[config.mk]
export PLATFORM = asap7
export DESIGN_NAME = lighthouse_pulse_decoder
export DESIGN_NICKNAME = d
export VERILOG_FILES = /design/src/rtl/lighthouse_pulse_decoder.sv
export SDC_FILE = /design/constraint.sdc
export NUM_CORES = 1
export LEC_CHECK = 0
export ABC_AREA = 1
export BUFFER_PORTS_ARGS = -buffer_cell BUFx3_ASAP7_75t_R
export CORE_MARGIN = 0.75
export CORE_UTILIZATION = 60
export CORNER = BC
export CTS_BUF_LIST = BUFx4_ASAP7_75t_R
export DETAILED_ROUTE_END_ITERATION = 10
export PLACE_DENSITY = 0.9
export SETUP_SLACK_MARGIN = 5.0
export SYNTH_ARGS = -nofsm -noshare
export SYNTH_HDL_FRONTEND = slang
export SYNTH_SLANG_ARGS = --single-unit
[constraint.sdc]
# times in ps, capacitances in fF
create_clock -name clk -period 474 [get_ports clk]
set_input_delay 47.4 -clock clk [delete_from_list [all_inputs] [get_ports clk]]
set_output_delay 47.4 -clock clk [all_outputs]
set_load 2 [all_outputs]
[src/rtl/lighthouse_pulse_decoder.sv]
// Lighthouse envelope decoder: measures active-low E pulses from the TS4231 and
// classifies them as sync (3-bit OOTX code), sweep or glitch, timestamping sweeps.
module lighthouse_pulse_decoder #(
    parameter int unsigned CLK_FREQ_HZ      = 48_000_000,
    parameter int unsigned TS_W             = 20,
    parameter int unsigned MIN_PULSE_CLK    = CLK_FREQ_HZ / 2_000_000,
    parameter int unsigned SYNC_LO_CLK      = 2750,
    parameter int unsigned SYNC_STEP_CLK    = 500,
    parameter int unsigned PAIR_GAP_CLK     = CLK_FREQ_HZ / 2500,
    parameter int unsigned LOCK_TIMEOUT_CLK = CLK_FREQ_HZ / 50
) (
    input  logic            clk,
    input  logic            reset,
    input  logic            cfg_done,
    input  logic            e_in,
    output logic            sync_valid,
    output logic [2:0]      sync_code,
    output logic            sync_slot,
    output logic            sweep_valid,
    output logic [TS_W-1:0] sweep_time,
    output logic            sweep_axis,
    output logic            sweep_lh,
    output logic [15:0]     sweep_width,
    output logic            locked,
    output logic            err_pulse
);

    localparam int unsigned LT_W = $clog2(LOCK_TIMEOUT_CLK + 1);

    typedef enum logic [1:0] {IDLE, WAIT_FALL, IN_PULSE, CLASSIFY} state_t;

    state_t            state_q;
    logic              e_s1_q, e_s2_q, e_prev_q;
    logic [TS_W-1:0]   ts_q, pulse_start_q, sync_start_q, last_sync_end_q;
    logic [15:0]       width_q;
    logic              prev_slot_q, ref_axis_q, ref_lh_q;
    logic [LT_W-1:0]   lock_tmr_q;

    logic              sync_valid_q, sync_slot_q, sweep_valid_q, sweep_axis_q;
    logic              sweep_lh_q, locked_q, err_pulse_q;
    logic [2:0]        sync_code_q;
    logic [TS_W-1:0]   sweep_time_q;
    logic [15:0]       sweep_width_q;

    logic [31:0]       w32;
    logic [2:0]        code_d;
    logic [TS_W-1:0]   gap_d, sweep_time_d;
    logic              slot_d, is_glitch, is_sweep, is_err;

    always_comb begin
        w32    = {16'h0000, width_q};
        code_d = '0;
        // Code is the number of step thresholds crossed: seven compares, no divider.
        for (int unsigned k = 1; k < 8; k++) begin
            if (w32 >= SYNC_LO_CLK + k * SYNC_STEP_CLK) code_d = code_d + 3'd1;
        end
        is_glitch    = w32 < MIN_PULSE_CLK;
        is_sweep     = !is_glitch && (w32 < SYNC_LO_CLK);
        is_err       = (w32 >= SYNC_LO_CLK + 8 * SYNC_STEP_CLK) || (width_q == 16'hFFFF);
        gap_d        = pulse_start_q - last_sync_end_q;
        slot_d       = (32'(gap_d) < PAIR_GAP_CLK) && !prev_slot_q;
        sweep_time_d = pulse_start_q + TS_W'(width_q >> 1) - sync_start_q;
    end

    always_ff @(posedge clk) begin
        if (!reset) begin
            state_q         <= IDLE;
            e_s1_q          <= 1'b1;
            e_s2_q          <= 1'b1;
            e_prev_q        <= 1'b1;
            ts_q            <= '0;
            pulse_start_q   <= '0;
            sync_start_q    <= '0;
            last_sync_end_q <= '0;
            width_q         <= '0;
            prev_slot_q     <= 1'b1;
            ref_axis_q      <= 1'b0;
            ref_lh_q        <= 1'b0;
            lock_tmr_q      <= '0;
            sync_valid_q    <= 1'b0;
            sync_code_q     <= '0;
            sync_slot_q     <= 1'b0;
            sweep_valid_q   <= 1'b0;
            sweep_time_q    <= '0;
            sweep_axis_q    <= 1'b0;
            sweep_lh_q      <= 1'b0;
            sweep_width_q   <= '0;
            locked_q        <= 1'b0;
            err_pulse_q     <= 1'b0;
        end else begin
            e_s1_q        <= e_in;
            e_s2_q        <= e_s1_q;
            e_prev_q      <= e_s2_q;
            ts_q          <= ts_q + TS_W'(1);
            sync_valid_q  <= 1'b0;
            sweep_valid_q <= 1'b0;
            err_pulse_q   <= 1'b0;

            if (lock_tmr_q != LT_W'(LOCK_TIMEOUT_CLK)) lock_tmr_q <= lock_tmr_q + LT_W'(1);
            else                                       locked_q   <= 1'b0;

            if (!cfg_done) begin
                // Pairing history is meaningless after a configuration drop.
                state_q     <= IDLE;
                locked_q    <= 1'b0;
                prev_slot_q <= 1'b1;
            end else begin
                unique case (state_q)
                    IDLE: if (e_s2_q) state_q <= WAIT_FALL;
                    WAIT_FALL: begin
                        if (e_prev_q && !e_s2_q) begin
                            pulse_start_q <= ts_q;
                            width_q       <= 16'd1;
                            state_q       <= IN_PULSE;
                        end
                    end
                    IN_PULSE: begin
                        if (!e_prev_q && e_s2_q)     state_q <= CLASSIFY;
                        else if (width_q != 16'hFFFF) width_q <= width_q + 16'd1;
                    end
                    CLASSIFY: begin
                        state_q <= WAIT_FALL;
                        if (is_err) begin
                            err_pulse_q <= 1'b1;
                        end else if (!is_glitch && !is_sweep) begin
                            sync_valid_q    <= 1'b1;
                            sync_code_q     <= code_d;
                            sync_slot_q     <= slot_d;
                            prev_slot_q     <= slot_d;
                            last_sync_end_q <= ts_q;
                            if (!code_d[2]) begin
                                sync_start_q <= pulse_start_q;
                                ref_axis_q   <= code_d[0];
                                ref_lh_q     <= slot_d;
                                locked_q     <= 1'b1;
                                lock_tmr_q   <= '0;
                            end
                        end else if (is_sweep && locked_q) begin
                            sweep_valid_q <= 1'b1;
                            sweep_time_q  <= sweep_time_d;
                            sweep_axis_q  <= ref_axis_q;
                            sweep_lh_q    <= ref_lh_q;
                            sweep_width_q <= width_q;
                        end
                    end
                    default: state_q <= IDLE;
                endcase
            end
        end
    end

    assign sync_valid  = sync_valid_q;
    assign sync_code   = sync_code_q;
    assign sync_slot   = sync_slot_q;
    assign sweep_valid = sweep_valid_q;
    assign sweep_time  = sweep_time_q;
    assign sweep_axis  = sweep_axis_q;
    assign sweep_lh    = sweep_lh_q;
    assign sweep_width = sweep_width_q;
    assign locked      = locked_q;
    assign err_pulse   = err_pulse_q;

endmodule
[asap7_excerpts/config.mk]
# From asap7/config.mk (excerpt)
# The design's config.mk overrides what is set with ?=.
export DONT_USE_CELLS          = *x1p*_ASAP7* *xp*_ASAP7*
export DONT_USE_CELLS          += SDF* ICG*
export IO_PLACER_H             ?= M4
export IO_PLACER_V             ?= M5
export MIN_ROUTING_LAYER       ?= M2
export MIN_CLK_ROUTING_LAYER   ?= M4
export MAX_ROUTING_LAYER       ?= M7
[asap7_excerpts/tech.lef]
# From asap7/lef/asap7_tech_1x_201209.lef (excerpt)
LAYER M1
  TYPE ROUTING ;
  DIRECTION VERTICAL ;
  PITCH 0.036 ;
  WIDTH 0.018 ;
END M1
LAYER M2
  TYPE ROUTING ;
  DIRECTION HORIZONTAL ;
  WIDTH 0.018 ;
  PITCH 0.045 0.036 ;
END M2
LAYER M3
  TYPE ROUTING ;
  DIRECTION VERTICAL ;
  PITCH 0.036 ;
  WIDTH 0.018 ;
END M3
LAYER M4
  TYPE ROUTING ;
  DIRECTION HORIZONTAL ;
  PITCH 0.048 ;
  WIDTH 0.024 ;
END M4
LAYER M5
  TYPE ROUTING ;
  DIRECTION VERTICAL ;
  PITCH 0.048 ;
  WIDTH 0.024 ;
END M5
LAYER M6
  TYPE ROUTING ;
  DIRECTION HORIZONTAL ;
  PITCH 0.064 ;
  WIDTH 0.032 ;
END M6
LAYER M7
  TYPE ROUTING ;
  DIRECTION VERTICAL ;
  PITCH 0.064 ;
  WIDTH 0.032 ;
  TYPE ROUTING ;
  DIRECTION VERTICAL ;
END M7
# From asap7/lef/asap7sc7p5t_28_R_1x_220121a.lef (excerpt)
SITE asap7sc7p5t
  CLASS CORE ;
  SIZE 0.054 BY 0.270 ;
END asap7sc7p5t
[asap7_excerpts/setRC.tcl]
# From asap7/setRC.tcl (excerpt)
# kohm/um and fF/um, for estimates until the routed wires are extracted.
set_layer_rc -layer M2 -resistance 4.62311E-02 -capacitance 1.84542E-01
set_layer_rc -layer M3 -resistance 3.63251E-02 -capacitance 1.53955E-01
set_layer_rc -layer M4 -resistance 2.03083E-02 -capacitance 1.89434E-01
set_layer_rc -layer M5 -resistance 1.93005E-02 -capacitance 1.71593E-01
set_layer_rc -layer M6 -resistance 1.18619E-02 -capacitance 1.76146E-01
set_layer_rc -layer M7 -resistance 1.25311E-02 -capacitance 1.47030E-01
set_wire_rc -signal -resistance 3.23151E-02 -capacitance 1.73323E-01
set_wire_rc -clock -resistance 5.13971E-02 -capacitance 1.44549E-01
[asap7_excerpts/cells.lib]
/* Excerpt of the cell library that the flow read, with its values unchanged. Cells: for some kinds
   of gate, the type with the most instances after synthesis (run 1). Some cells of the worst setup
   path after synthesis (run 1) are included. Delay tables are given for some arcs of that path. Of
   an arc's conditions, only those that set its delay on the path are kept. The other tables are
   samples, cut to their first index points. All files have the units and conditions of the first.
   Other cells, attributes and tables are omitted. */
/* asap7/lib/NLDM/asap7sc7p5t_AO_RVT_FF_nldm_211120.lib.gz */
library (asap7sc7p5t_AO_RVT_FF_nldm_211120) {
  delay_model : table_lookup;
  capacitive_load_unit (1,ff);
  leakage_power_unit : "1pW";
  time_unit : "1ps";
  voltage_unit : "1V";
  nom_temperature : 0;
  nom_voltage : 0.77;
  operating_conditions (PVT_0P77V_0C) {
    process : 1;
    temperature : 0;
    voltage : 0.77;
  }
  lu_table_template (delay_template_7x7_x1) {
    variable_1 : input_net_transition;
    variable_2 : total_output_net_capacitance;
  }
  cell (AO22x1_ASAP7_75t_R) {
    area : 0.13122;
    pin (Y) {
      direction : output;
      function : "(A1 * A2) + (B1 * B2)";
      max_capacitance : 46.08;
      timing () {
        related_pin : "B1";
        timing_sense : positive_unate;
        timing_type : combinational;
        when : "(!A1 * A2 * B2)";
        cell_rise (delay_template_7x7_x1) {
          index_1 ("5, 10, 20, 40, 80, 160, 320");
          index_2 ("0.72, 1.44, 2.88, 5.76, 11.52, 23.04, 46.08");
          values ( \
            "15.0232, 17.5319, 21.8635, 29.7533, 44.9648, 75.177, 135.505", \
            "15.9356, 18.4395, 22.7721, 30.6604, 45.8833, 76.0975, 136.427", \
            "17.6318, 20.1518, 24.5021, 32.4063, 47.6433, 77.8608, 138.187", \
            "20.0805, 22.6702, 27.0969, 35.1051, 50.3775, 80.5824, 140.914", \
            "23.6209, 26.2964, 30.7639, 38.8277, 54.1708, 84.5561, 144.872", \
            "27.8953, 30.7517, 35.4276, 43.6319, 59.0039, 89.3128, 149.851", \
            "32.1281, 35.3812, 40.4797, 49.0067, 64.6178, 94.9395, 155.468" \
          );
        }
      }
    }
    pin (A1) {
      direction : input;
      capacitance : 0.415121;
      rise_capacitance : 0.415121;
      fall_capacitance : 0.414887;
    }
    pin (A2) {
      direction : input;
      capacitance : 0.451093;
      rise_capacitance : 0.445555;
      fall_capacitance : 0.451093;
    }
    pin (B1) {
      direction : input;
      capacitance : 0.439486;
      rise_capacitance : 0.439486;
      fall_capacitance : 0.434294;
    }
    pin (B2) {
      direction : input;
      capacitance : 0.466129;
      rise_capacitance : 0.466129;
      fall_capacitance : 0.465552;
    }
  }
}
/* asap7/lib/NLDM/asap7sc7p5t_INVBUF_RVT_FF_nldm_220122.lib.gz */
library (asap7sc7p5t_INVBUF_RVT_FF_nldm_211120) {
  cell (INVx1_ASAP7_75t_R) {
    area : 0.04374;
    leakage_power () {
      value : 32.6162;
    }
    pin (Y) {
      direction : output;
      function : "!A";
      max_capacitance : 46.08;
    }
    pin (A) {
      direction : input;
      capacitance : 0.683716;
      rise_capacitance : 0.683678;
      fall_capacitance : 0.683716;
    }
  }
}
/* asap7/lib/NLDM/asap7sc7p5t_SIMPLE_RVT_FF_nldm_211120.lib.gz */
library (asap7sc7p5t_SIMPLE_RVT_FF_nldm_250407) {
  lu_table_template (delay_template_7x7) {
    variable_1 : input_net_transition;
    variable_2 : total_output_net_capacitance;
  }
  cell (NAND2x1_ASAP7_75t_R) {
    area : 0.08748;
    cell_leakage_power : 73.0228;
    leakage_power () {
      value : 73.0228;
    }
    pin (Y) {
      direction : output;
      function : "(!A) + (!B)";
      max_capacitance : 46.08;
    }
    pin (A) {
      direction : input;
      capacitance : 1.07898;
      rise_capacitance : 1.07898;
      fall_capacitance : 1.04531;
    }
    pin (B) {
      direction : input;
      capacitance : 1.08055;
      rise_capacitance : 1.07894;
      fall_capacitance : 1.08055;
    }
  }
  cell (NOR2x1_ASAP7_75t_R) {
    area : 0.08748;
    cell_leakage_power : 45.8729;
    leakage_power () {
      value : 45.8729;
    }
    pin (Y) {
      direction : output;
      function : "(!A * !B)";
      max_capacitance : 46.08;
    }
    pin (A) {
      direction : input;
      capacitance : 1.08944;
      rise_capacitance : 1.05275;
      fall_capacitance : 1.08944;
    }
    pin (B) {
      direction : input;
      capacitance : 1.10419;
      rise_capacitance : 1.10419;
      fall_capacitance : 1.10223;
    }
  }
  cell (XOR2x2_ASAP7_75t_R) {
    area : 0.16038;
    pin (Y) {
      direction : output;
      function : "(A * !B) + (!A * B)";
      max_capacitance : 92.16;
      timing () {
        related_pin : "A";
        timing_sense : negative_unate;
        timing_type : combinational;
        when : "B";
        cell_fall (delay_template_7x7) {
          index_1 ("5, 10, 20, 40, 80, 160, 320");
          index_2 ("1.44, 2.88, 5.76, 11.52, 23.04, 46.08, 92.16");
          values ( \
            "19.1436, 21.2926, 25.0195, 31.9113, 45.3634, 72.1093, 125.618", \
            "20.5074, 22.6615, 26.3878, 33.2715, 46.7338, 73.4786, 126.983", \
            "22.6027, 24.7534, 28.4857, 35.3801, 48.8287, 75.5924, 129.065", \
            "25.2016, 27.3556, 31.0843, 37.9586, 51.4128, 78.1805, 131.688", \
            "28.6225, 30.7832, 34.5207, 41.3986, 54.843, 81.574, 135.087", \
            "32.7921, 34.9818, 38.7319, 45.6163, 59.0565, 85.794, 139.272", \
            "37.1392, 39.3838, 43.1689, 50.1333, 63.5726, 90.2993, 143.778" \
          );
        }
      }
    }
    pin (A) {
      direction : input;
      capacitance : 0.995826;
      rise_capacitance : 0.918719;
      fall_capacitance : 0.995826;
    }
    pin (B) {
      direction : input;
      capacitance : 1.08174;
      rise_capacitance : 1.08174;
      fall_capacitance : 1.0752;
    }
  }
}
/* asap7/lib/NLDM/asap7sc7p5t_SEQ_RVT_FF_nldm_220123.lib */
library (asap7sc7p5t_SEQ_RVT_FF_nldm_220123) {
  power_lut_template (passive_power_template_7x1) {
    variable_1 : input_transition_time;
  }
  cell (DFFHQNx1_ASAP7_75t_R) {
    area : 0.2916;
    leakage_power () {
      value : 150.698;
    }
    pin (QN) {
      direction : output;
      function : "IQN";
      max_capacitance : 46.08;
    }
    pin (CLK) {
      direction : input;
      capacitance : 0.52201;
      rise_capacitance : 0.517449;
      fall_capacitance : 0.52201;
      internal_power () {
        when : "(!D * !QN)";
        fall_power (passive_power_template_7x1) {
          index_1 ("5, 10, 20");
          values ( \
            "0.729938, 0.724046, 0.718802" \
          );
        }
      }
    }
    pin (D) {
      direction : input;
      capacitance : 0.62135;
      rise_capacitance : 0.62135;
      fall_capacitance : 0.619256;
    }
    ff (IQN,IQNN) {
      clocked_on : "CLK";
      next_state : "!D";
    }
  }
}
# Word level (Yosys, flattened, before mapping)
# Cells that the tools add are included.
totals:
  reg_bits: 170
  output_inout_bits: 46
  wordCells: 117
  input_bits: 4
op_classes:
  n_reduce_logical: 25
  n_mux: 29
  addsub: 12
  bitwise: 6
  order_cmp: 11
  n_eq_ne: 11
op_table:
  columns: ["op", "count"]
  rows:
  - ["2-to-1 mux 20 bit", 6]
  - ["greater-or-equal comparator 16 x 13 -> 1 bit (second input constant)", 6]
  - ["2-to-1 mux 16 bit", 3]
  - ["adder 20 x 1 -> 20 bit (second input constant)", 2]
  - ["subtractor 20 bit", 2]
  - ["greater-or-equal comparator 16 x 12 -> 1 bit (second input constant)", 2]
  - ["case mux 16 bit (2 select lines)", 1]
  - ["adder 20 x 15 -> 20 bit", 1]
  - ["< comparator 20 x 15 -> 1 bit (second input constant)", 1]
  - ["!= test 20 bit (second input constant)", 1]
  - ["adder 3 x 1 -> 3 bit (second input constant)", 6]
  - ["2-to-1 mux 3 bit", 6]
  - ["adder 16 x 1 -> 16 bit (second input constant)", 1]
  - ["equality test 16 bit (second input constant)", 1]
  - ["< comparator 16 x 12 -> 1 bit (second input constant)", 1]
  - ["< comparator 16 x 5 -> 1 bit (second input constant)", 1]
  - ["!= test 16 bit (second input constant)", 1]
  - ["AND reduction 5 bit", 3]
  - ["AND reduction 3 bit", 4]
  - ["!= test 2 bit (second input constant)", 5]
  - ["2-to-1 mux 1 bit", 9]
  - ["case mux 2 bit (4 select lines)", 1]
  - ["logical AND 1 bit", 6]
  - ["2-to-1 mux 2 bit", 3]
  - ["other kinds (11)", 21]

# Longest topological paths before layout
# Gate-level depths: netlist (run 1).
depth:
  ltp_word: 19
  depth_mapped: 16
  mapped_depth_nobuf: 15

# Worst setup path before layout (run 1)
# OpenSTA, ideal clock, no wires.
synth_path:
  kind: "reg-to-reg"
  startpoint: "reg width_q[2]"
  endpoint: "reg sweep_time_q[13] (netlist: sweep_time[13])"
  n_path_buf: 0
  stages_incl_launch_ff: 16
  t_arrival_ps: 330.6
  setup_slack_ps: 128.7
  setup_time_ps: 14.7
  synth_period_minus_slack_ps: 345.3
  t_required_ps: 459.3
  path_cell_list: "DFFHQNx1 INVx1 FAx1 FAx1 INVx1 OA22x2 AO22x1 INVx1 FAx1 INVx1 AO21x1 AO21x1 AO21x1 AOI21x1 XOR2x2 AOI21x1"
synth_via:
  elab_chain_cells: 7
  word_cells_on_any_way: 15
  cone_classes: "2 x add/sub; 3 x order compare; 1 x eq/ne; 2 x bitwise; 7 x reduce/logical"
synth_rtl:
  columns: ["element", "line", "text"]
  rows:
  - ["from (decl)", "35", "logic [15:0] width_q;"]
  - ["from (signal assigned)", "119", "else if (width_q != 16'hFFFF) width_q <= width_q + 16'd1;"]
  - ["parallel branches: the longest is 7 deep, another holds adder 20 x 15 -> 20 bit", null, null]
  - ["to (signal assigned)", "140", "sweep_time_q <= sweep_time_d;"]
  - ["to (decl)", "42", "logic [TS_W-1:0] sweep_time_q;"]
# Several ways; the timed one is not identified.
# A chain may end at the register's enable or synchronous reset.

# Worst setup path in the final report (run 1)
layout_path:
  startpoint: "reg width_q[5]"
  endpoint: "reg sweep_time_q[18] (netlist: sweep_time[18])"
# Same word-level chain as after synthesis.

# Use of the excerpt's cells after synthesis (run 1)
synth_cells_by_type:
  columns: ["cell_type", "count", "total_area_um2"]
  rows:
  - ["INVx1", 213, 9.317]
  - ["DFFHQNx1", 170, 49.572]
  - ["NAND2x1", 115, 10.060]
  - ["NOR2x1", 107, 9.360]
  - ["XOR2x2", 50, 8.019]
  - ["AO22x1", 4, 0.525]
  - ["types not in the excerpt (35)", 594, 65.041]
  - ["total", 1253, 151.894]

# Cell delays on the worst setup path before layout (run 1)
# OpenSTA, ideal clock, no wires.
synth_path_start:
  kind: "reg-to-reg"
  launch_clock_arrival_ps: 0.0
synth_path_arcs:
  columns: ["cell_type", "pins", "edge_in_out", "input_slew_ps", "fanout", "output_load_fF", "arc_delay_ps"]
  rows:
  - ["DFFHQNx1", "CLK->QN", "rise->fall", 0.0, 5, 5.79, 49.0]
  - ["INVx1", "A->Y", "fall->rise", 38.4, 4, 3.51, 23.0]
  - ["FAx1", "CI->CON", "rise->fall", 29.4, 3, 3.32, 29.1]
  - ["FAx1", "CON->SN", "fall->rise", 42.7, 1, 2.04, 24.6]
  - ["FAx1", "A->CON", "rise->fall", 49.4, 1, 0.68, 17.7]
  - ["INVx1", "A->Y", "fall->rise", 23.7, 3, 2.87, 17.0]
  - ["OA22x2", "A1->Y", "rise->rise", 22.2, 1, 0.44, 19.9]
  - ["AO22x1", "B1->Y", "rise->rise", 6.9, 3, 2.37, 20.7]
  - ["INVx1", "A->Y", "rise->fall", 19.2, 1, 1.65, 10.6]
  - ["FAx1", "CI->CON", "fall->rise", 12.8, 2, 1.77, 21.4]
  - ["INVx1", "A->Y", "rise->fall", 50.1, 1, 0.61, 9.3]
  - ["AO21x1", "A1->Y", "fall->fall", 12.5, 1, 0.61, 16.1]
  - ["AO21x1", "A1->Y", "fall->fall", 6.7, 2, 1.61, 17.4]
  - ["AO21x1", "A1->Y", "fall->fall", 11.3, 1, 1.09, 17.3]
  - ["AOI21x1", "A2->Y", "fall->rise", 9.0, 1, 0.92, 9.0]
  - ["XOR2x2", "A->Y", "rise->fall", 12.8, 1, 1.09, 20.6]
  - ["AOI21x1", "A2->Y", "fall->rise", 7.7, 1, 0.62, 8.0]
synth_capture:
  t_arrival_ps: 330.6
  t_required_ps: 459.3
  setup_slack_ps: 128.7

==> results of run 1 <==
-- state kept, by name (all words and copies together), names as in the netlist, 2 cells and up --
register         cells
width_q             16
ts_q                20
lock_tmr_q          20
sync_code            3
sweep_time          20
last_sync_end_q     20
sweep_width         16
sync_start_q        20
pulse_start_q       20
state_q              2
-- report_power, final --
group	switching, mW	leakage, nW	internal (mW)
registers	0.00442	27.9	0.540
logic	0.0541	81.2	0.0491
clock network	0.219	2.60	0.124
-- worst max-delay path: cells and delay by family, from the launching register on --
kind | cells | cell delay, ps
adders and majority gates | 1 | 105
AOI/OAI and AO/OA | 6 | 99
and+or+nand+nor | 3 | 63
xor gates and xnor gates | 1 | 21
DFF | 1 | 68
-- layout by cell type (no fill, tap or decap), types with 30 or more instances in the layout --
master	netlist	final
AND2x2	54	54
AND3x1	52	52
AO21x1	95	95
AOI21x1	90	90
BUFx3	1	54
DFFHQNx1	170	170
INVx1	213	213
NAND2x1	115	115
NOR2x1	107	107
OA21x2	44	44
OAI21x1	50	50
XNOR2x2	30	30
XOR2x2	50	50
-- through the flow --
stage | util (%) | total power, mW | hold WS, ps
final | 64.5 | 0.991 | 14.1
after global routing | 64.5 | 1.01 | 10.9
after global placement | 62.8 | 0.668 | 30.8
after CTS | 64.5 | 0.993 | 0.351
after floorplan | - | 0.663 | 30.4
after detailed placement | 62.8 | 0.669 | 30.8
-- cells by family (layout without fill, tap and decap cells) --
family	Yosys count	count (layout)	share of synthesized area, %
simple gates	384	384	23.3
compound gates	332	332	23.9
flops	170	170	32.6
buf+inv	264	305	8.96
xor+xnor	80	80	8.45
fa+ha+maj	23	23	2.80
-- layout make-up --
cell class | count | area, µm² | area share, %
multi-input cells | 819 | 88.7 | 55.3
repair buffers | 55 | 4.80 | 2.99
well taps | 116 | 3.38 | 2.11
clock inverters | 12 | 2.13 | 1.33
flip-flops and latches | 170 | 49.6 | 30.9
clock buffers | 20 | 2.04 | 1.27
inverters | 218 | 9.71 | 6.06
-- per-layer routing --
metal	wire (µm)	vias to the layer above
M6	1	0
M3	1270	507
M1	-	4050
M5	40	2
M2	1020	5345
M7	0	-
M4	227	60
-- worst paths after layout --
path	depth (start not counted)	to	slack [ps]	from
setup / recovery	11	sweep_time[18]$_SDFFE_PN0P_	101	width_q[5]$_SDFFE_PN0P_
hold / removal	3	e_s1_q$_SDFF_PN1_	14	e_in
setup reg to reg	11	sweep_time[18]$_SDFFE_PN0P_	101	width_q[5]$_SDFFE_PN0P_
hold reg to reg	1	e_s2_q$_SDFF_PN1_	31	e_s1_q$_SDFF_PN1_
-- timing repair --
item                       in CTS  in global routing
hold buffers                    0                  1
setup endpoints to repair       0                  0
hold endpoints to repair        0                  1
==> metrics.md, run 1 <==
| Metric | Value |
|---|---|
| Later-pin clock latency in the skew report | 59 ps |
| Register area share after synthesis | 32.6% |
| WL final | 2.56 mm |
| Mean post-synth cell area | 0.121 µm² |
| Peak supply drop | 2.75 mV |
| Ant diodes | 0 |
| Fmax | 2.68 GHz |
| WL per Instance | 1.81 µm |
| Post-DP HPWL | 2.02 mm |
| P_leak | 112 nW |
| Post-synth top area share | 32.6% |
| YS warnings | 1 |
| Initial cell density of the core | 61.1% |
| Nets | 1302 |
| Synth Flop Type | DFFHQNx1 |
| Slowest stage cell on the critical path | FAx1 |
| Pre-CTS setup slack | 109 ps |
| Slew Limit Headroom | 55.1% |
| Final Hold Viols | 0 |
| Detailed Route Iter0 Violations | 281 |
| Root Buffer | BUFx4 |
| Post-CTS Setup Bufs | 0 |
| Startpoint types | register |
| RePlAce Congestion | 0.593 |
| Maxcap violations | 0 |
| Grt M3 use | 21.5% |
| GRT Max-Usage Layer | M2 |
| Synth top cells by count | INVx1 (213), DFFHQNx1 (170), NAND2x1 (115), NOR2x1 (107), AO21x1 (95) |
| Grt M4 use | 2.24% |
| Largest area contributor in the netlist | DFFHQNx1 |
| Layout area overhead | 5.57% |
| Grt M2 use | 25.8% |
| # IOs | 50 |
| Synth top area cells | DFFHQNx1 (33%), AOI21x1 (6.9%), NAND2x1 (6.6%) |
| CTS tree | built |
| Max Slew Vio Count | 0 |
| Mapped Area | 152 µm² |
| Final Instance Area | 160 µm² |
| Placed Area | 156 µm² |
| CP endpoint kind | register |
| Delay of the slowest critical-path stage | 105 ps |
| Port Buffers | 49 |
| Final worst-path cycle share | 78.6% |
| H-tree depth | 4 |
| First-pass GRT wire length | 4.29 mm |
| Final Setup Violations | 0 |
| Chip Height | 17.4 µm |
| Vias in the first global route | 9275 |
| RSZ-0062 raised after global routing | no |
| Post-synthesis register bit count | 170 |
| DRT Pass-1 Iters | 4 |
| Clock Tree Buf Depth | 2 |
| Gr usage total | 10.6% |
| Post-layout min period | 373 ps |
| Status | completed |
| Core area | 249 µm² |
| Critical Path, Cell by Cell | FAx1, NAND2x1, NOR2x1, NOR2x1, OA21x2, OAI21x1, AO21x1, AO21x1, AOI21x1, XOR2x2, AOI21x1 |
| DRC | 0 |
| Synthesized Nets | 1274 |
| Kind of critical path | reg -> reg |
| Final WS setup | 101 ps |
| CP Data Required Time | 518 ps |
| Die width | 17.4 µm |
| Setup TNS | 0 ps |
| Number of distinct library cells after synthesis | 41 |
| Core Rows | 58 |
| Placed Cells incl. Taps | 1377 |
| Vias per cell | 7.07 |
| Largest net degree at the start of global routing | 63 |
| Worst-margin pin slew | 144 ps |
| CTS buffer count | 17 |
| Fillers | 1197 |
| Die ar. | 303 µm² |
| Sink Count | 170 |
| Vias | 9964 |
| Worst Hold Class | in -> reg |
| Asr flop ratio synth | 0% |
| Top-count cell post-synth | INVx1 |
| Final non-filler cell total | 1410 |
| Post-CTS Resized | 0 |
| Max FO, Critical Path | 8 |
| Clock-pin slew on the worst setup and hold paths | 24 ps |
| Data arrival time of the critical path | 417 ps |
| Remaining antenna violation count | 0 |
| Pwr Density | 6180 nW/µm² |
| GRT Residual Overflow | 0 |
| Fraction of layout cells with a size suffix above 1 | 26.4% |
| Worst clock skew | 5.89 ps |
| Gate Count Post-Synth | 1253 |
Note: power is estimated with default switching activity, not from simulation.
==> inputs of run 2 (changes only) <==
Clock period 474 ps to 360 ps, I/O delays scaled along.
==> metrics.md, run 2 (synthesized netlist as in run 1, its figures left out) <==
| Metric | Value |
|---|---|
| Status | completed |
| Slowest stage cell on the critical path | FAx1 |
| RePlAce Congestion | 0.571 (-3.8%) |
| Placed Area | 158 µm² (+0.92%) |
| Vias per cell | 7.10 (+0.44%) |
| Later-pin clock latency in the skew report | 59 ps (about the same) |
| Max Slew Vio Count | 0 (unchanged) |
| GRT Residual Overflow | 0 (unchanged) |
| Peak supply drop | 2.96 mV (+7.8%) |
| Port Buffers | 49 (unchanged) |
| Final non-filler cell total | 1427 (+1.2%) |
| Delay of the slowest critical-path stage | 50 ps (-56 ps) |
| Nets | 1319 (+1.3%) |
| Fillers | 1201 (+0.33%) |
| Core area | 249 µm² (unchanged) |
| CP endpoint | sweep_time[13]$_SDFFE_PN0P_ |
| Max FO, Critical Path | 5 (-3) |
| Remaining antenna violation count | 0 (unchanged) |
| Final Hold Viols | 0 (unchanged) |
| Largest net degree at the start of global routing | 42 (-33%) |
| Gr usage total | 10.8% (+0.27 points) |
| RSZ-0062 raised after global routing | no |
| CTS buffer count | 17 (unchanged) |
| Fin util | 65.3% (+0.77 points) |
| Final worst-path cycle share | 93.6% (+15 points) |
| Post-DP HPWL | 2.07 mm (+2.2%) |
| First-pass GRT wire length | 4.33 mm (+0.91%) |
| Slew Limit Headroom | 55.7% (+0.63 points) |
| CP endpoint kind | register |
| CTS tree | built |
| Critical Path Start | pulse_start_q[1]$_SDFFE_PN0P_ |
| DRC | 0 (unchanged) |
| Clock Tree Buf Depth | 2 (unchanged) |
| Setup TNS | 0 ps (unchanged) |
| Final Instance Area | 162 µm² (+1.2%) |
| Core Rows | 58 (unchanged) |
| Data arrival time of the critical path | 386 ps (-31 ps) |
| # IOs | 50 (unchanged) |
| Fraction of layout cells with a size suffix above 1 | 27.4% (+1.0 points) |
| Chip Height | 17.4 µm (unchanged) |
| Detailed Route Iter0 Violations | 193 (-31%) |
| Buffers plus inverters on the worst setup path | 4 (+4) |
| Final WS setup | 23.0 ps (-78.4 ps) |
| Worst-margin pin slew | 142 ps (-2.03 ps) |
| Register area | 49.6 µm² (unchanged) |
| Pwr Total | 1.31 mW (+33%) |
| Initial cell density of the core | 61.1% (unchanged) |
| Final Setup Violations | 0 (unchanged) |
| Sink Count | 170 (unchanged) |
| Pre-CTS setup slack | 13.2 ps (-96.2 ps) |
| Most common cell after layout, fill and taps aside | INVx1 |
| H-tree depth | 4 (unchanged) |
| Vias in the first global route | 9299 (+0.26%) |
| Die width | 17.4 µm (unchanged) |
| Ant diodes | 0 (unchanged) |
| Kind of critical path | reg -> reg |
| Worst clock skew | 6.14 ps (+0.255 ps) |
| P_leak | 114 nW (+2.3%) |
| Most frequent cells in the layout | INVx1 (212), DFFHQNx1 (170), NAND2x1 (115), NOR2x1 (107), AO21x1 (95) |
| Cell depth of the worst setup path | 15 (+4) |
| Worst Hold Class | in -> reg |
| Fmax | 2.97 GHz (+11%) |
| Root Buffer | BUFx4 |
| Largest delay share family, worst path | compound AO/OA/AOI/OAI gates |
| DRT Pass-1 Iters | 3 (-1) |
| RR Endpoint | sweep_time[13]$_SDFFE_PN0P_ |
| CP Data Required Time | 409 ps (-109 ps) |
| Layout area overhead | 6.83% |
| Vias | 10100 (+1.7%) |
| Maxcap violations | 0 (unchanged) |
| Post-layout min period | 337 ps (-35.6 ps) |
| Pwr Density | 8100 nW/µm² (+31%) |
| Worst r2r path cells | 15 (+4) |
| Clock-pin slew on the worst setup and hold paths | 24 ps (about the same) |
| Worst R2R Start | pulse_start_q[1]$_SDFFE_PN0P_ |
| FF-to-FF setup slack | 23 ps (-78 ps) |
| Startpoint types | register |
| Hold path startpoint | reset |
| WL final | 2.61 mm (+1.9%) |
| WL per Instance | 1.83 µm (+0.66%) |
| Critical Path, Cell by Cell | INVx2, FAx1, FAx1, INVx1, OA22x2, AO22x1, INVx1, FAx1, INVx1, AO21x1, AO21x1, AO21x1, AOI21x1, XOR2x2, AOI21x1 |
| Multi-input logic area | 88.7 µm² (unchanged) |
| Placed Cells incl. Taps | 1392 (+1.1%) |
| Hold Slack | 5.97 ps (-8.18 ps) |
| Die ar. | 303 µm² (unchanged) |
[run 2: worst min path at each step]
stage,cells after the start,to
floorplan,1,e_s2_q$_SDFF_PN1_
global placement,1,e_s2_q$_SDFF_PN1_
detailed placement,1,e_s2_q$_SDFF_PN1_
CTS,3,e_s1_q$_SDFF_PN1_
global route,2,e_s2_q$_SDFF_PN1_
finish,2,e_s2_q$_SDFF_PN1_
[run 2: timing repair]
action,4_1_cts,5_1_grt
setup buffers,0,1
hold buffers,1,1
endpoints found under the hold margin,1,1
resized for setup,0,1
endpoints found under the setup margin,0,1
[run 2: routing by layer]
metal	track usage [%]	wire length (µm)	vias up
M1	-	-	4082
M2	25.9	1010	5418
M3	22.0	1300	562
M4	2.57	247	65
M5	2.27	51	2
M6	0	0	0
M7	0	0	-
[run 2: report_power, final]
group	switching, mW	total [mW]	leakage, nW	internal [mW]
clock	0.304	0.461	2.70	0.157
combinational	0.0715	0.137	83.7	0.0653
sequential	0.00572	0.716	27.9	0.711
[run 2: area by class of cell]
type,count,area share [%]
multi-input combinational,819,54.7
tap,116,2.08
clock buffer,18,1.13
clock inverter,14,1.63
inverter,218,5.99
timing repair buffer,72,3.94
sequential,170,30.6
==> inputs of run 3 (changes only) <==
==> constraint.sdc (replaced) <==
# times in ps, capacitances in fF
create_clock -name clk -period 360 [get_ports clk]
set_input_delay 72 -clock clk [delete_from_list [all_inputs] [get_ports clk]]
set_output_delay 72 -clock clk [all_outputs]
set_load 2 [all_outputs]
==> metrics.md, run 3 (synthesized netlist as in run 1, its figures left out) <==
| Metric | Value |
|---|---|
| Placed Cells incl. Taps | 1391 (-0.072%) |
| WL final | 2.55 mm (-2.0%) |
| Post-layout min period | 338 ps (+0.993 ps) |
| Slew Limit Headroom | 68.1% (+12 points) |
| Pwr Total | 1.31 mW (-0.50%) |
| Max Slew Vio Count | 0 (unchanged) |
| Worst-margin pin slew | 102 ps (-39.5 ps) |
| Critical Path Start | pulse_start_q[1]$_SDFFE_PN0P_ |
| Final Setup Violations | 0 (unchanged) |
| Setup TNS | 0 ps (unchanged) |
| # IOs | 50 (unchanged) |
| RSZ-0062 raised after global routing | no |
| Ant diodes | 0 (unchanged) |
| Final Instance Area | 162 µm² (-0.44%) |
| Port Buffers | 49 (unchanged) |
| Peak supply drop | 3.11 mV (+5.1%) |
| Root Buffer | BUFx4 |
| Vias in the first global route | 9264 (-0.38%) |
| Data arrival time of the critical path | 386 ps (about the same) |
| Worst clock skew | 5.48 ps (-0.660 ps) |
| WL per Instance | 1.79 µm (-1.8%) |
| Kind of critical path | reg -> reg |
| Detailed Route Iter0 Violations | 160 (-17%) |
| Final non-filler cell total | 1423 (-0.28%) |
| Worst R2R Start | pulse_start_q[1]$_SDFFE_PN0P_ |
| Fraction of layout cells with a size suffix above 1 | 27.2% (-0.15 points) |
| Status | completed |
| Largest net degree at the start of global routing | 42 (unchanged) |
| Chip Height | 17.4 µm (unchanged) |
| RR Endpoint | sweep_time[13]$_SDFFE_PN0P_ |
| CP endpoint | sweep_time[13]$_SDFFE_PN0P_ |
| Clock Tree Buf Depth | 2 (unchanged) |
| Remaining antenna violation count | 0 (unchanged) |
| Pwr Density | 8100 nW/µm² (about the same) |
| Later-pin clock latency in the skew report | 59 ps (about the same) |
| Fmax | 2.96 GHz (-0.29%) |
| M4 WL | 239 µm (-3.2%) |
| Placed Area | 157 µm² (about the same) |
| H-tree depth | 4 (unchanged) |
| Clock-pin slew on the worst setup and hold paths | 22 ps (about the same) |
| Post-CTS Resized | 0 (unchanged) |
| Post-CTS Setup Bufs | 0 (unchanged) |
| Die ar. | 303 µm² (unchanged) |
| Startpoint types | register |
| FF-to-FF setup slack | 22 ps (about the same) |
| CTS tree | built |
| Vias | 10000 (-1.1%) |
| DRT Pass-1 Iters | 4 (+1) |
| CTS buffer count | 17 (unchanged) |
| Most frequent cells in the layout | INVx1 (211), DFFHQNx1 (170), NAND2x1 (115), NOR2x1 (107), AO21x1 (95) |
| Worst r2r path cells | 15 (unchanged) |
| Gr usage total | 10.6% (-0.19 points) |
| Sink Count | 170 (unchanged) |
| Fillers | 1218 (+1.4%) |
| Cts hold-fix bufs | 0 (-1) |
| Nets | 1315 (-0.30%) |
| DRC | 0 (unchanged) |
| CP Data Required Time | 408 ps (-2 ps) |
| Vias per cell | 7.04 (-0.81%) |
| Hold Slack | 26.0 ps (+20.1 ps) |
| Final Hold Viols | 0 (unchanged) |
| GRT Residual Overflow | 0 (unchanged) |
| Final worst-path cycle share | 93.9% (+0.28 points) |
| Max FO, Critical Path | 5 (unchanged) |
| Post-DP HPWL | 2.03 mm (-1.6%) |
| RePlAce Congestion | 0.572 (+0.23%) |
| Maxcap violations | 0 (unchanged) |
| Core area | 249 µm² (unchanged) |
| Wire length on M3 | 1.26 mm (-2.9%) |
| M2 wire length | 1.01 mm (about the same) |
| First-pass GRT wire length | 4.27 mm (-1.5%) |
| Layout area overhead | 6.35% |
| Die width | 17.4 µm (unchanged) |
| Initial cell density of the core | 61.1% (unchanged) |
| Core Rows | 58 (unchanged) |
| Most common cell after layout, fill and taps aside | INVx1 |
| Worst Hold Class | in -> reg |
| P_leak | 114 nW (-0.29%) |
| CP endpoint kind | register |
==> run 3: cell count changes in the layout (fill, tap and decap cells not counted), moves of 2 or more <==
| cell | delta |
|---|---|
| INVx8 | +3 |
| BUFx2 | -2 |
| BUFx3 | -2 |
| CKINVDCx6p67 | -2 |
| INVx4 | +2 |
| INVx5 | -2 |
==> run 3: worst min-delay path by stage <==
stage	from	endpoint	slack (ps)	depth (start not counted)
6_report	e_in	e_s1_q$_SDFF_PN1_	26	2
5_1_grt	e_in	e_s1_q$_SDFF_PN1_	22	2
4_1_cts	e_in	e_s1_q$_SDFF_PN1_	23	2
3_5_place_dp	e_s1_q$_SDFF_PN1_	e_s2_q$_SDFF_PN1_	31	1
3_3_place_gp	e_s1_q$_SDFF_PN1_	e_s2_q$_SDFF_PN1_	31	1
2_1_floorplan	e_s1_q$_SDFF_PN1_	e_s2_q$_SDFF_PN1_	30	1
==> run 3: report_power, final <==
part	internal, mW	switching (mW)
Combinational	0.0647	0.0713
Clock	0.156	0.300
Sequential	0.711	0.00572
Total	0.931	0.377
==> run 3: layout make-up <==
class / instances / area, µm² / share of cell area, %
clock buffers: 18 / 1.84 / 1.14
well taps: 116 / 3.38 / 2.09
flip-flops and latches: 170 / 49.6 / 30.7
repair buffers: 68 / 6.07 / 3.75
clock inverters: 14 / 2.23 / 1.38
multi-input cells: 819 / 88.7 / 54.9
inverters: 218 / 9.74 / 6.03
==> run 3: routing by layer <==
metal | global-route usage [%] | share of wire (%)
M2 | 25.6 | 39
M3 | 21.7 | 49
M4 | 2.14 | 9.4
M5 | 2.33 | 1.8
M6 | 0 | 0
M7 | 0 | 0
==> run 3: per-stage QoR <==
stage	util (%)	setup WS, ps
after floorplan	-	14.7
after global placement	63.3	21.3
after detailed placement	63.3	15.8
after CTS	65.0	15.2
after global routing	65.0	6.17
final	65.0	22.0
==> run 3: worst max-delay path, stage by stage, from the launching register on <==
cell and delay (ps):
DFFHQNx1 43, INVx2 16, FAx1 53, FAx1 18
INVx1 18, OA22x2 21, AO22x1 23, INVx1 12
FAx1 23, INVx1 10, AO21x1 17, AO21x1 18
AO21x1 18, AOI21x1 9, XOR2x2 21, AOI21x1 8
